File: src/rtl/simd_mem_loader.sv
// simd_mem_loader: host-stream loader/dumper for the simd_top memory buses,
// with core reset sequencing, program-end detection and a run-cycle counter.
`timescale 1ns/1ps
module simd_mem_loader #(
  parameter int unsigned PE_NUM      = 4,
  parameter int unsigned ADDR_WIDTH  = 10,
  parameter int unsigned LEN_WIDTH   = 11,
  parameter int unsigned FINISH_HOLD = 4
) (
  input  logic                    iClk,
  input  logic                    iReset,
  input  logic                    iCmd_Valid,
  output logic                    oCmd_Ready,
  input  logic [1:0]              iCmd_Region,
  input  logic                    iCmd_Read,
  input  logic [ADDR_WIDTH-1:0]   iCmd_Base,
  input  logic [LEN_WIDTH-1:0]    iCmd_Length,
  input  logic                    iIn_Valid,
  output logic                    oIn_Ready,
  input  logic [31:0]             iIn_Data,
  output logic                    oOut_Valid,
  input  logic                    iOut_Ready,
  output logic [31:0]             oOut_Data,
  output logic                    oBus_CP_IMEM_Valid,
  output logic                    oBus_PE_IMEM_Valid,
  output logic                    oBus_CP_DMEM_Valid,
  output logic                    oBus_PE_DMEM_Valid,
  output logic                    oBus_Write_Enable,
  output logic [ADDR_WIDTH-1:0]   oBus_Address,
  output logic [32*PE_NUM-1:0]    oBus_Write_Data,
  input  logic [31:0]             iBus_CP_IMEM_Read_Data,
  input  logic [31:0]             iBus_PE_IMEM_Read_Data,
  input  logic [31:0]             iBus_CP_DMEM_Read_Data,
  input  logic [32*PE_NUM-1:0]    iBus_PE_DMEM_Read_Data,
  input  logic                    iRun,
  input  logic [ADDR_WIDTH-1:0]   iPC,
  input  logic                    iTask_Finished,
  output logic                    oCore_Reset,
  output logic                    oDone,
  output logic [31:0]             oCycle_Count
);

  localparam int unsigned DATA_W = 32 * PE_NUM;
  localparam int unsigned LANE_W = (PE_NUM > 1) ? $clog2(PE_NUM) : 1;
  localparam int unsigned HOLD_W = (FINISH_HOLD > 0) ? $clog2(FINISH_HOLD + 1) : 1;
  localparam logic [LANE_W-1:0]    LAST_LANE = LANE_W'(PE_NUM - 1);
  localparam logic [HOLD_W-1:0]    HOLD_MAX  = HOLD_W'(FINISH_HOLD);
  localparam logic [LEN_WIDTH-1:0] LEN_ONE   = LEN_WIDTH'(1);

  typedef enum logic [2:0] {IDLE, LOAD, RD_ISSUE, RD_WAIT, RD_SEND, RUN} state_e;
  typedef enum logic [1:0] {REG_CP_IMEM, REG_PE_IMEM, REG_CP_DMEM, REG_PE_DMEM} region_e;

  state_e                state_q, state_d;
  region_e               region_q, region_d;
  logic [ADDR_WIDTH-1:0] addr_q, addr_d;
  logic [LEN_WIDTH-1:0]  remain_q, remain_d;
  logic [LANE_W-1:0]     lane_q, lane_d;
  logic [DATA_W-1:0]     pack_q, pack_d;
  logic [DATA_W-1:0]     rdata_q, rdata_d;
  logic [3:0]            wr_strobe_q, wr_strobe_d;
  logic [ADDR_WIDTH-1:0] wr_addr_q, wr_addr_d;
  logic [DATA_W-1:0]     wr_data_q, wr_data_d;
  logic                  cmd_ready_q, cmd_ready_d;
  logic                  core_reset_q, core_reset_d;
  logic                  done_q, done_d;
  logic [31:0]           cycle_q, cycle_d;
  logic [ADDR_WIDTH-1:0] pc_prev_q, pc_prev_d;
  logic                  pc_valid_q, pc_valid_d;
  logic [HOLD_W-1:0]     hold_q, hold_d;
  logic                  advance;
  logic [3:0]            rd_strobe;

  always_comb begin
    state_d      = state_q;
    region_d     = region_q;
    addr_d       = addr_q;
    remain_d     = remain_q;
    lane_d       = lane_q;
    pack_d       = pack_q;
    rdata_d      = rdata_q;
    wr_strobe_d  = '0;
    wr_addr_d    = wr_addr_q;
    wr_data_d    = wr_data_q;
    core_reset_d = core_reset_q;
    done_d       = done_q;
    cycle_d      = cycle_q;
    pc_prev_d    = iPC;
    pc_valid_d   = 1'b0;
    hold_d       = '0;
    advance      = 1'b0;

    case (state_q)
      IDLE: begin
        if (iRun) begin
          state_d      = RUN;
          core_reset_d = 1'b0;
          done_d       = 1'b0;
          cycle_d      = '0;
        end else if (cmd_ready_q && iCmd_Valid) begin
          region_d = region_e'(iCmd_Region);
          addr_d   = iCmd_Base;
          remain_d = iCmd_Length;
          lane_d   = '0;
          if (iCmd_Length != '0) begin
            state_d = iCmd_Read ? RD_ISSUE : LOAD;
          end
        end
      end

      LOAD: begin
        if (iIn_Valid) begin
          if (region_q == REG_PE_DMEM) begin
            pack_d[32*lane_q +: 32] = iIn_Data;
            if (lane_q == LAST_LANE) begin
              wr_strobe_d[REG_PE_DMEM] = 1'b1;
              wr_data_d                = pack_d;
              lane_d                   = '0;
              advance                  = 1'b1;
            end else begin
              lane_d = lane_q + 1'b1;
            end
          end else begin
            wr_strobe_d[region_q] = 1'b1;
            wr_data_d             = DATA_W'(iIn_Data);
            advance               = 1'b1;
          end
          if (advance) begin
            wr_addr_d = addr_q;
            addr_d    = addr_q + 1'b1;
            remain_d  = remain_q - 1'b1;
            if (remain_q == LEN_ONE) begin
              state_d = IDLE;
            end
          end
        end
      end

      RD_ISSUE: state_d = RD_WAIT;

      RD_WAIT: begin
        case (region_q)
          REG_CP_IMEM: rdata_d = DATA_W'(iBus_CP_IMEM_Read_Data);
          REG_PE_IMEM: rdata_d = DATA_W'(iBus_PE_IMEM_Read_Data);
          REG_CP_DMEM: rdata_d = DATA_W'(iBus_CP_DMEM_Read_Data);
          default:     rdata_d = iBus_PE_DMEM_Read_Data;
        endcase
        lane_d  = '0;
        state_d = RD_SEND;
      end

      RD_SEND: begin
        if (iOut_Ready) begin
          if (region_q == REG_PE_DMEM && lane_q != LAST_LANE) begin
            lane_d = lane_q + 1'b1;
          end else begin
            lane_d   = '0;
            addr_d   = addr_q + 1'b1;
            remain_d = remain_q - 1'b1;
            state_d  = (remain_q == LEN_ONE) ? IDLE : RD_ISSUE;
          end
        end
      end

      RUN: begin
        if (cycle_q != '1) begin
          cycle_d = cycle_q + 1'b1;
        end
        // The first RUN cycle has no valid previous PC, so it never counts as a repeat;
        // a full hold count is acted on the cycle after it is reached.
        pc_valid_d = 1'b1;
        if (pc_valid_q && iPC == pc_prev_q) begin
          hold_d = (hold_q == HOLD_MAX) ? hold_q : hold_q + 1'b1;
        end
        if (iTask_Finished || hold_q == HOLD_MAX) begin
          state_d      = IDLE;
          done_d       = 1'b1;
          core_reset_d = 1'b1;
        end
      end

      default: state_d = IDLE;
    endcase

    cmd_ready_d = (state_d == IDLE);
  end

  always_ff @(posedge iClk) begin
    if (iReset) begin
      state_q      <= IDLE;
      region_q     <= REG_CP_IMEM;
      addr_q       <= '0;
      remain_q     <= '0;
      lane_q       <= '0;
      pack_q       <= '0;
      rdata_q      <= '0;
      wr_strobe_q  <= '0;
      wr_addr_q    <= '0;
      wr_data_q    <= '0;
      cmd_ready_q  <= 1'b0;
      core_reset_q <= 1'b1;
      done_q       <= 1'b0;
      cycle_q      <= '0;
      pc_prev_q    <= '0;
      pc_valid_q   <= 1'b0;
      hold_q       <= '0;
    end else begin
      state_q      <= state_d;
      region_q     <= region_d;
      addr_q       <= addr_d;
      remain_q     <= remain_d;
      lane_q       <= lane_d;
      pack_q       <= pack_d;
      rdata_q      <= rdata_d;
      wr_strobe_q  <= wr_strobe_d;
      wr_addr_q    <= wr_addr_d;
      wr_data_q    <= wr_data_d;
      cmd_ready_q  <= cmd_ready_d;
      core_reset_q <= core_reset_d;
      done_q       <= done_d;
      cycle_q      <= cycle_d;
      pc_prev_q    <= pc_prev_d;
      pc_valid_q   <= pc_valid_d;
      hold_q       <= hold_d;
    end
  end

  // Writes leave registered one cycle after the handshake; reads strobe during RD_ISSUE.
  assign rd_strobe = (state_q == RD_ISSUE) ? (4'b0001 << region_q) : 4'b0000;

  assign oBus_CP_IMEM_Valid = wr_strobe_q[REG_CP_IMEM] | rd_strobe[REG_CP_IMEM];
  assign oBus_PE_IMEM_Valid = wr_strobe_q[REG_PE_IMEM] | rd_strobe[REG_PE_IMEM];
  assign oBus_CP_DMEM_Valid = wr_strobe_q[REG_CP_DMEM] | rd_strobe[REG_CP_DMEM];
  assign oBus_PE_DMEM_Valid = wr_strobe_q[REG_PE_DMEM] | rd_strobe[REG_PE_DMEM];
  assign oBus_Write_Enable  = |wr_strobe_q;
  assign oBus_Address       = (state_q == RD_ISSUE) ? addr_q : wr_addr_q;
  assign oBus_Write_Data    = wr_data_q;

  assign oCmd_Ready   = cmd_ready_q;
  assign oIn_Ready    = (state_q == LOAD);
  assign oOut_Valid   = (state_q == RD_SEND);
  assign oOut_Data    = rdata_q[32*lane_q +: 32];
  assign oCore_Reset  = core_reset_q;
  assign oDone        = done_q;
  assign oCycle_Count = cycle_q;

endmodule
File: config.mk
export PLATFORM = ihp-sg13g2
export DESIGN_NAME = simd_mem_loader
export DESIGN_NICKNAME = d
export VERILOG_FILES = /design/src/rtl/simd_mem_loader.sv
export SDC_FILE = /design/constraint.sdc
export NUM_CORES = 1
export LEC_CHECK = 0
export BUFFER_PORTS_ARGS = -buffer_cell sg13g2_buf_2
export CORE_MARGIN = 20
export CORE_UTILIZATION = 55
export DETAILED_ROUTE_END_ITERATION = 10
export PLACE_DENSITY_LB_ADDON = 0.12
export SYNTH_ARGS = -nofsm -noshare
export SYNTH_HDL_FRONTEND = slang
export SYNTH_SLANG_ARGS = --single-unit
File: constraint.sdc
create_clock -name iClk -period 1.9 [get_ports iClk]
set_clock_uncertainty 0.2 [all_clocks]
set_input_delay 0.19 -clock iClk [delete_from_list [all_inputs] [get_ports iClk]]
set_output_delay 0.19 -clock iClk [all_outputs]
set_load 0.02 [all_outputs]
File: ihp-sg13g2_excerpts/config.mk
# Excerpt of ihp-sg13g2/config.mk
# A value set with ?= is a default, which the design's own settings replace.
export DONT_USE_CELLS += \
sg13g2_lgcp_1 \
sg13g2_sighold \
sg13g2_slgcp_1 \
sg13g2_dfrbp_2
export IO_PLACER_V ?= Metal2
export IO_PLACER_H ?= Metal3
export CORE_MARGIN ?= 17.5
export PLACE_DENSITY ?= 0.65
export MIN_ROUTING_LAYER    ?= Metal2
export MAX_ROUTING_LAYER    ?= Metal5
File: ihp-sg13g2_excerpts/tech.lef
# Excerpt of ihp-sg13g2/lef/sg13g2_tech.lef
LAYER Metal2
  TYPE ROUTING ;
  DIRECTION VERTICAL ;
  PITCH 0.48 ;
  WIDTH 0.20 ;
END Metal2
LAYER Metal3
  TYPE ROUTING ;
  DIRECTION HORIZONTAL ;
  PITCH 0.42 ;
  WIDTH 0.20 ;
END Metal3
LAYER Metal4
  TYPE ROUTING ;
  DIRECTION VERTICAL ;
  PITCH 0.48 ;
  WIDTH 0.20 ;
END Metal4
LAYER Metal5
  TYPE ROUTING ;
  DIRECTION HORIZONTAL ;
  PITCH 0.42 ;
  WIDTH 0.20 ;
END Metal5
# Excerpt of ihp-sg13g2/lef/sg13g2_stdcell.lef
SITE CoreSite
  CLASS CORE ;
  SIZE 0.48 BY 3.78 ;
END CoreSite
File: ihp-sg13g2_excerpts/setRC.tcl
# Excerpt of ihp-sg13g2/setRC.tcl
# kohm/um and pF/um, for estimates until the routed wires are extracted.
set_layer_rc -layer Metal2 -resistance 2.53519E-03 -capacitance 1.69121E-04
set_layer_rc -layer Metal3 -resistance 1.54329E-03 -capacitance 1.82832E-04
set_layer_rc -layer Metal4 -resistance 6.31424E-04 -capacitance 1.66454E-04
set_layer_rc -layer Metal5 -resistance 6.84051E-04 -capacitance 8.57431E-05
set_wire_rc -signal -resistance 2.07259E-03 -capacitance 1.73072E-04
set_wire_rc -clock -resistance 2.48603E-03 -capacitance 1.44812E-04
File: ihp-sg13g2_excerpts/cells.lib
/* Parts of the Liberty data used for synthesis and timing (excerpt, values as in the source). It
   holds, for a selection of cell families, the type with the most total area after synthesis. It
   also covers part of the worst setup path after synthesis. Delay tables are given for some arcs of
   that path. Everything else is left out. */
/* ihp-sg13g2/lib/sg13g2_stdcell_typ_1p20V_25C.lib */
library (sg13g2_stdcell_typ_1p20V_25C) {
  delay_model : table_lookup;
  capacitive_load_unit (1,pf);
  leakage_power_unit : "1pW";
  time_unit : "1ns";
  voltage_unit : "1V";
  nom_temperature : 25;
  nom_voltage : 1.2;
  operating_conditions (sg13g2_stdcell_typ_1p20V_25C) {
    process : 1;
    temperature : 25;
    voltage : 1.2;
  }
  lu_table_template (TIMING_DELAY_7x7ds1) {
    variable_1 : input_net_transition;
    variable_2 : total_output_net_capacitance;
  }
  cell (sg13g2_a21oi_1) {
    area : 9.072;
    cell_leakage_power : 114.477;
    pin (Y) {
      direction : "output";
      function : "!((A1*A2)+B1)";
    }
    pin (A1) {
      direction : "input";
      capacitance : 0.00301392;
      rise_capacitance : 0.00298592;
      fall_capacitance : 0.00304192;
    }
    pin (A2) {
      direction : "input";
      capacitance : 0.00304949;
      rise_capacitance : 0.00309582;
      fall_capacitance : 0.00300316;
    }
    pin (B1) {
      direction : "input";
      capacitance : 0.00287829;
      rise_capacitance : 0.0029488;
      fall_capacitance : 0.00280779;
    }
  }
  cell (sg13g2_buf_8) {
    area : 23.5872;
    pin (X) {
      direction : "output";
      function : "A";
      timing () {
        related_pin : "A";
        timing_sense : positive_unate;
        timing_type : combinational;
        cell_rise (TIMING_DELAY_7x7ds1) {
          index_1 ("0.0186, 0.0966, 0.174, 0.3294, 0.6408, 1.263, 2.5074");
          index_2 ("0.001, 0.1872, 0.312, 0.5184, 0.864, 1.44, 2.4");
          values ( \
            "0.0558704, 0.128711, 0.172578, 0.244419, 0.365035, 0.565099, 0.898737", \
            "0.0936785, 0.167695, 0.211413, 0.283443, 0.403843, 0.604508, 0.938082", \
            "0.118276, 0.194256, 0.23788, 0.309986, 0.430223, 0.630608, 0.964049", \
            "0.153844, 0.234287, 0.277558, 0.348997, 0.468887, 0.668695, 1.00243", \
            "0.202884, 0.292883, 0.335451, 0.406911, 0.526009, 0.725633, 1.05896", \
            "0.269509, 0.377137, 0.419155, 0.489546, 0.608051, 0.806617, 1.13888", \
            "0.359444, 0.487487, 0.536873, 0.606497, 0.725066, 0.923544, 1.25452" \
          );
        }
      }
    }
    pin (A) {
      direction : "input";
      capacitance : 0.00856578;
      rise_capacitance : 0.00870885;
      fall_capacitance : 0.00842272;
    }
  }
  cell (sg13g2_dfrbpq_1) {
    area : 48.9888;
    cell_leakage_power : 510.516;
    pin (Q) {
      direction : "output";
      function : "IQ";
    }
    pin (CLK) {
      direction : "input";
      capacitance : 0.00276968;
      rise_capacitance : 0.00296935;
      fall_capacitance : 0.00253673;
    }
    pin (D) {
      direction : "input";
      capacitance : 0.00141962;
      rise_capacitance : 0.00140953;
      fall_capacitance : 0.00142972;
    }
    pin (RESET_B) {
      direction : "input";
      capacitance : 0.00508666;
      rise_capacitance : 0.00509659;
      fall_capacitance : 0.00507838;
    }
    ff (IQ,IQN) {
      clear : "RESET_B'";
      clocked_on : "CLK";
      next_state : "D";
    }
  }
  cell (sg13g2_nand2_1) {
    area : 7.2576;
    cell_leakage_power : 81.2456;
    pin (Y) {
      direction : "output";
      function : "!(A*B)";
    }
    pin (A) {
      direction : "input";
      capacitance : 0.00288593;
      rise_capacitance : 0.00292764;
      fall_capacitance : 0.00284422;
    }
    pin (B) {
      direction : "input";
      capacitance : 0.00297812;
      rise_capacitance : 0.00309603;
      fall_capacitance : 0.0028602;
    }
  }
  cell (sg13g2_nor4_2) {
    area : 21.7728;
    pin (Y) {
      direction : "output";
      function : "!(A+B+C+D)";
      timing () {
        related_pin : "A";
        timing_sense : negative_unate;
        timing_type : combinational;
        cell_rise (TIMING_DELAY_7x7ds1) {
          index_1 ("0.0186, 0.0966, 0.174, 0.3294, 0.6408, 1.263, 2.5074");
          index_2 ("0.001, 0.0468, 0.078, 0.1296, 0.216, 0.36, 0.6");
          values ( \
            "0.111204, 0.386114, 0.570494, 0.875226, 1.38517, 2.23498, 3.65122", \
            "0.13666, 0.41212, 0.597162, 0.9026, 1.41326, 2.26325, 3.67965", \
            "0.153314, 0.431654, 0.616906, 0.92241, 1.43355, 2.28362, 3.69974", \
            "0.175937, 0.465974, 0.651832, 0.95763, 1.47227, 2.31937, 3.73643", \
            "0.202236, 0.523651, 0.715443, 1.02435, 1.53574, 2.3867, 3.80406", \
            "0.226634, 0.61119, 0.819002, 1.14323, 1.66535, 2.51877, 3.93516", \
            "0.251214, 0.738489, 0.981652, 1.3404, 1.89618, 2.77534, 4.20275" \
          );
        }
      }
    }
    pin (A) {
      direction : "input";
      capacitance : 0.00575888;
      rise_capacitance : 0.00569235;
      fall_capacitance : 0.0058254;
    }
    pin (B) {
      direction : "input";
      capacitance : 0.00571716;
      rise_capacitance : 0.00569981;
      fall_capacitance : 0.0057345;
    }
    pin (C) {
      direction : "input";
      capacitance : 0.00567206;
      rise_capacitance : 0.00570015;
      fall_capacitance : 0.00564397;
    }
    pin (D) {
      direction : "input";
      capacitance : 0.00553397;
      rise_capacitance : 0.00571868;
      fall_capacitance : 0.00534926;
    }
  }
}
# --- Cells and area after synthesis, for the excerpt's cell types ---
synth_cells_by_type:
  columns: ["cell", "n", "total_area_um2"]
  rows:
  - ["dfrbpq_1", 443, 21702.0]
  - ["nand2_1", 553, 4013.5]
  - ["a21oi_1", 362, 3284.1]
  - ["buf_8", 5, 117.9]
  - ["nor4_2", 3, 65.3]
  - ["types not in the excerpt (28)", 1108, 11726.2]
  - ["total", 2474, 40909.0]

# --- Cell delays on the worst setup path before layout ---
# No wires, ideal clock.
synth_path_start:
  path_type: "register -> register"
  launch_clk_at_ns: 0.0000
synth_path_arcs:
  columns: ["cell", "pins", "edges", "in_slew_ns", "fanout", "output_load_pF", "cell_delay_ns"]
  rows:
  - ["dfrbpq_1", "CLK->Q", "rise->rise", 0.0000, 2, 0.0287, 0.2272]
  - ["buf_8", "A->X", "rise->rise", 0.1244, 6, 0.0180, 0.1093]
  - ["nand3_1", "A->Y", "rise->fall", 0.0276, 1, 0.0036, 0.0625]
  - ["buf_4", "A->X", "fall->fall", 0.0682, 10, 0.0312, 0.1073]
  - ["nor4_2", "A->Y", "fall->rise", 0.0397, 5, 0.0152, 0.2034]
  - ["nand4_1", "A->Y", "rise->fall", 0.1958, 3, 0.0114, 0.2012]
  - ["a221oi_1", "B2->Y", "fall->rise", 0.1806, 1, 0.0039, 0.1854]
  - ["buf_4", "A->X", "rise->rise", 0.1297, 5, 0.0280, 0.1478]
  - ["buf_16", "A->X", "rise->rise", 0.0489, 10, 0.0386, 0.0781]
  - ["o21ai_1", "A1->Y", "rise->fall", 0.0249, 1, 0.0031, 0.0576]
  - ["o21ai_1", "B1->Y", "fall->rise", 0.0503, 1, 0.0014, 0.0374]
synth_capture:
  arrival_ns: 1.4173
  t_required_ns: 1.5721
  setup_slack_ns: 0.1548

==> impl_results.md <==
- Fmax: 0.543 GHz
- Final total power: 22700 uW
- Synthesized cell area: 40900 um^2
- Pwr dens: 407 nW/um^2
- Slowest stage delay, CP: 0.39 ns
- Clk pwr share: 0.326
- Clock Latency Late Sink: 0.36 ns
- Crit path required time: 1.93 ns
- Max VDD drop: 10.2 mV
- Final Max Tran Viols: 0
- Final WS setup: 0.0569 ns
- Layout cell share with drive strength beyond 1: 0.179
- Final core occ: 0.762
- HP Start: iBus_PE_DMEM_Read_Data[10]
- # fillers: 3049
- Post-Place Cells: 3474
- CTS Buffer Depth: 3
- Clk slew on worst S/H paths: 0.03 ns
- Worst EP arrival: 1.87 ns
- Die H: 313 um
- Die Span X: roughly 310 um
- Average size of a mapped cell: 16.5 um^2
- Status: finished, final reports clean
- # setup viols final: 0
- CP Capture Type: flip-flop
- Synth Flop Type: dfrbpq_1
- Place WS: 0.0221 ns
- Wire per inst: 30.3 um
- Via count: between 20000 and 25000
- CP Class: reg -> reg
- Post-DR vias/cell: 5.90
- Slowest-stage cell, CP: dlygate4sd3_1
- IO buf count: 508
- Worst path top cell family by delay: buffers and inverters
- Register share of total power: 0.576
- Die ar.: 97800 um^2
- Metal4 wire len: ~8000 um
- Logic pwr share: 0.099
- Final nets: 4059
- Num CTS Buffers: 65
- Global-route wire length before repair: 169000 um
- Seq/Total Area, Yosys: 0.530
- Post-route DRC: 0
- Initial antenna violation count: 0
- Final period util: 0.970
- Antenna Cells: 0
- Min-delay worst type: in -> reg
- Crit path launch: region_q[0]
- Yosys reg bits: 443
- Largest net degree at the start of global routing: 9
- H-Tree Depth: 3
- Rows: 71
- Final Critical Period: about 1.8 ns
- Tap Count: 0
- Antenna viol nets, final: 0
- Global-route usage over all layers: 0.148
- Starting density of the core: 0.560
- I/O pin total: 509
- Vias in the first global route: 22300
- Syn Inst Count: 2474
- Clock sinks: roughly 440
- Placer Congestion: about 0.64
- Most frequent cells in the layout: buf_2, nand2_1, tiehi
- Starting DRT DRC Count: 1642
- Yosys warnings: 1
- Worst r2r src: region_q[0]
- WP buf/inv: 3
- Core area: 73000 um^2
- Max-slew headroom: 0.863
- Max-fanout violation count: 0
- Max Cap Violations: 0
- Commonest non-fill, non-tap cell in the layout: buf_2
- Overflow after GRT: 0
- DP Wirelength: 84400 um
- Yosys top cell by area: dfrbpq_1
- DRT Pass-1 Iters: 5
- Ranking of synthesized cells by area: dfrbpq_1, nand2_1, a21oi_1
- Worst-path cell chain: buf_2 -> buf_1 -> mux4_1 -> dlygate4sd3_1 -> nand2_1 -> a21oi_1
- Metal3 WL: roughly 47000 um
- Non-filler cells, final: 3761
- Crit path launch type: flip-flop
- Slew of the pin with the lowest slew margin: 0.342 ns
- Sw Share: 0.179
- Distinct cells, synth: 33
- Layout area overhead: 36.1%
- Critical Path Fanout Max: 7
- Setup TNS: 0 ns
- Leakage: 1.49 uW
- Pint: 18600 uW
- Final WL: 114000 um
- Root Driver: buf_8
- Net Switching: 4060 uW
- Metal2 WL: 58700 um
- Area share of the largest cell type after synthesis: 0.530
- TritonCTS clock tree: built
- Hold Vio Cnt, Final: 0
==> cell families after synthesis <==
family | count (synthesis) | share of synthesized area
xor gates and xnor gates | 14 | 0.00497
other | 1 | 0.000177
DFF | 443 | 0.530
and+or+nand+nor | 1010 | 0.199
buffers and inverters | 340 | 0.0647
muxes | 82 | 0.0676
AOI/OAI and AO/OA | 584 | 0.133
==> power by group through the flow <==
stage | logic, uW | registers [uW] | clock network (uW)
4_1_cts | 2140 | 13000 | 7360
3_5_place_dp | 1850 | 13100 | 0
2_1_floorplan | 1170 | 13100 | 0
3_3_place_gp | 1820 | 13100 | 0
6_report | 2240 | 13000 | 7380
5_1_grt | 2430 | 13100 | 7700
==> cell usage after synthesis, drive strengths merged, types with 21 or more instances <==
master / instances
inv: 54
buf: 286
nor2: 104
o21ai: 188
nor2b: 89
and2: 21
nand2: 553
a21oi: 365
dfrbpq: 443
mux4: 64
nand3: 119
nor3: 54
==> per-stage QoR <==
step | hold WS, ns | area, um^2
CTS | 0.000803 | 55400
global route | 0.00238 | 55700
floorplan | 0.0726 | 44100
detailed placement | 0.0767 | 49100
finish | 0.0431 | 55700
global placement | 0.0728 | 49100
==> layer usage <==
metal / track usage / share of wire / up-vias
Metal5: 0 / 0.00033 / -
Metal4: 0.0169 / 0.070 / 8
Metal1: - / - / 10900
Metal3: 0.219 / 0.42 / 949
Metal2: 0.372 / 0.51 / 10300
==> worst register-to-register path: stages (launching register included) <==
cell and delay [ns]:
dfrbpq_1 0.19, buf_2 0.19, buf_1 0.33, mux4_1 0.31
dlygate4sd3_1 0.39, nand2_1 0.05, a21oi_1 0.07
==> final timing paths <==
| path | endpoint | slack, ns | depth (start not counted) |
|---|---|---|---|
| hold / removal | rdata_q[10] | 0.04 | 4 |
| setup / recovery | rdata_q[11] | 0.06 | 6 |
| setup reg to reg | rdata_q[11] | 0.06 | 6 |
| hold reg to reg | oBus_Write_Data[38] | 0.08 | 2 |
==> timing repair <==
action,4_1_cts,5_1_grt
hold buffers,210,6
pin swaps,1,5
setup buffers,1,4
resized for setup,16,25
hold endpoints to repair,368,4
endpoints found under the setup margin,41,167
==> layout make-up <==
cell class,instances,area (um^2),area share
repair buffers,1065,11100,0.199
flip-flops and latches,443,21700,0.390
multi-input cells,1690,16600,0.298
tie cells,443,3220,0.0578
clock buffers,66,2800,0.0503
inverters,54,294,0.00528
==> registers in the layout, summed over array words and instances, names as in the netlist <==
| name | cells |
|---|---|
| wr_strobe_q | 4 |
| addr_q | 10 |
| oCycle_Count | 32 |
| oCmd_Ready | 1 |
| pc_valid_q | 1 |
| oCore_Reset | 1 |
| hold_q | 3 |
| wr_addr_q | 10 |
| remain_q | 11 |
| pc_prev_q | 10 |
| state_q | 3 |
| lane_q | 2 |
| oDone | 1 |
| region_q | 2 |
| pack_q | 96 |
| oBus_Write_Data | 128 |
| rdata_q | 128 |
(Power assumes the default switching activity.)
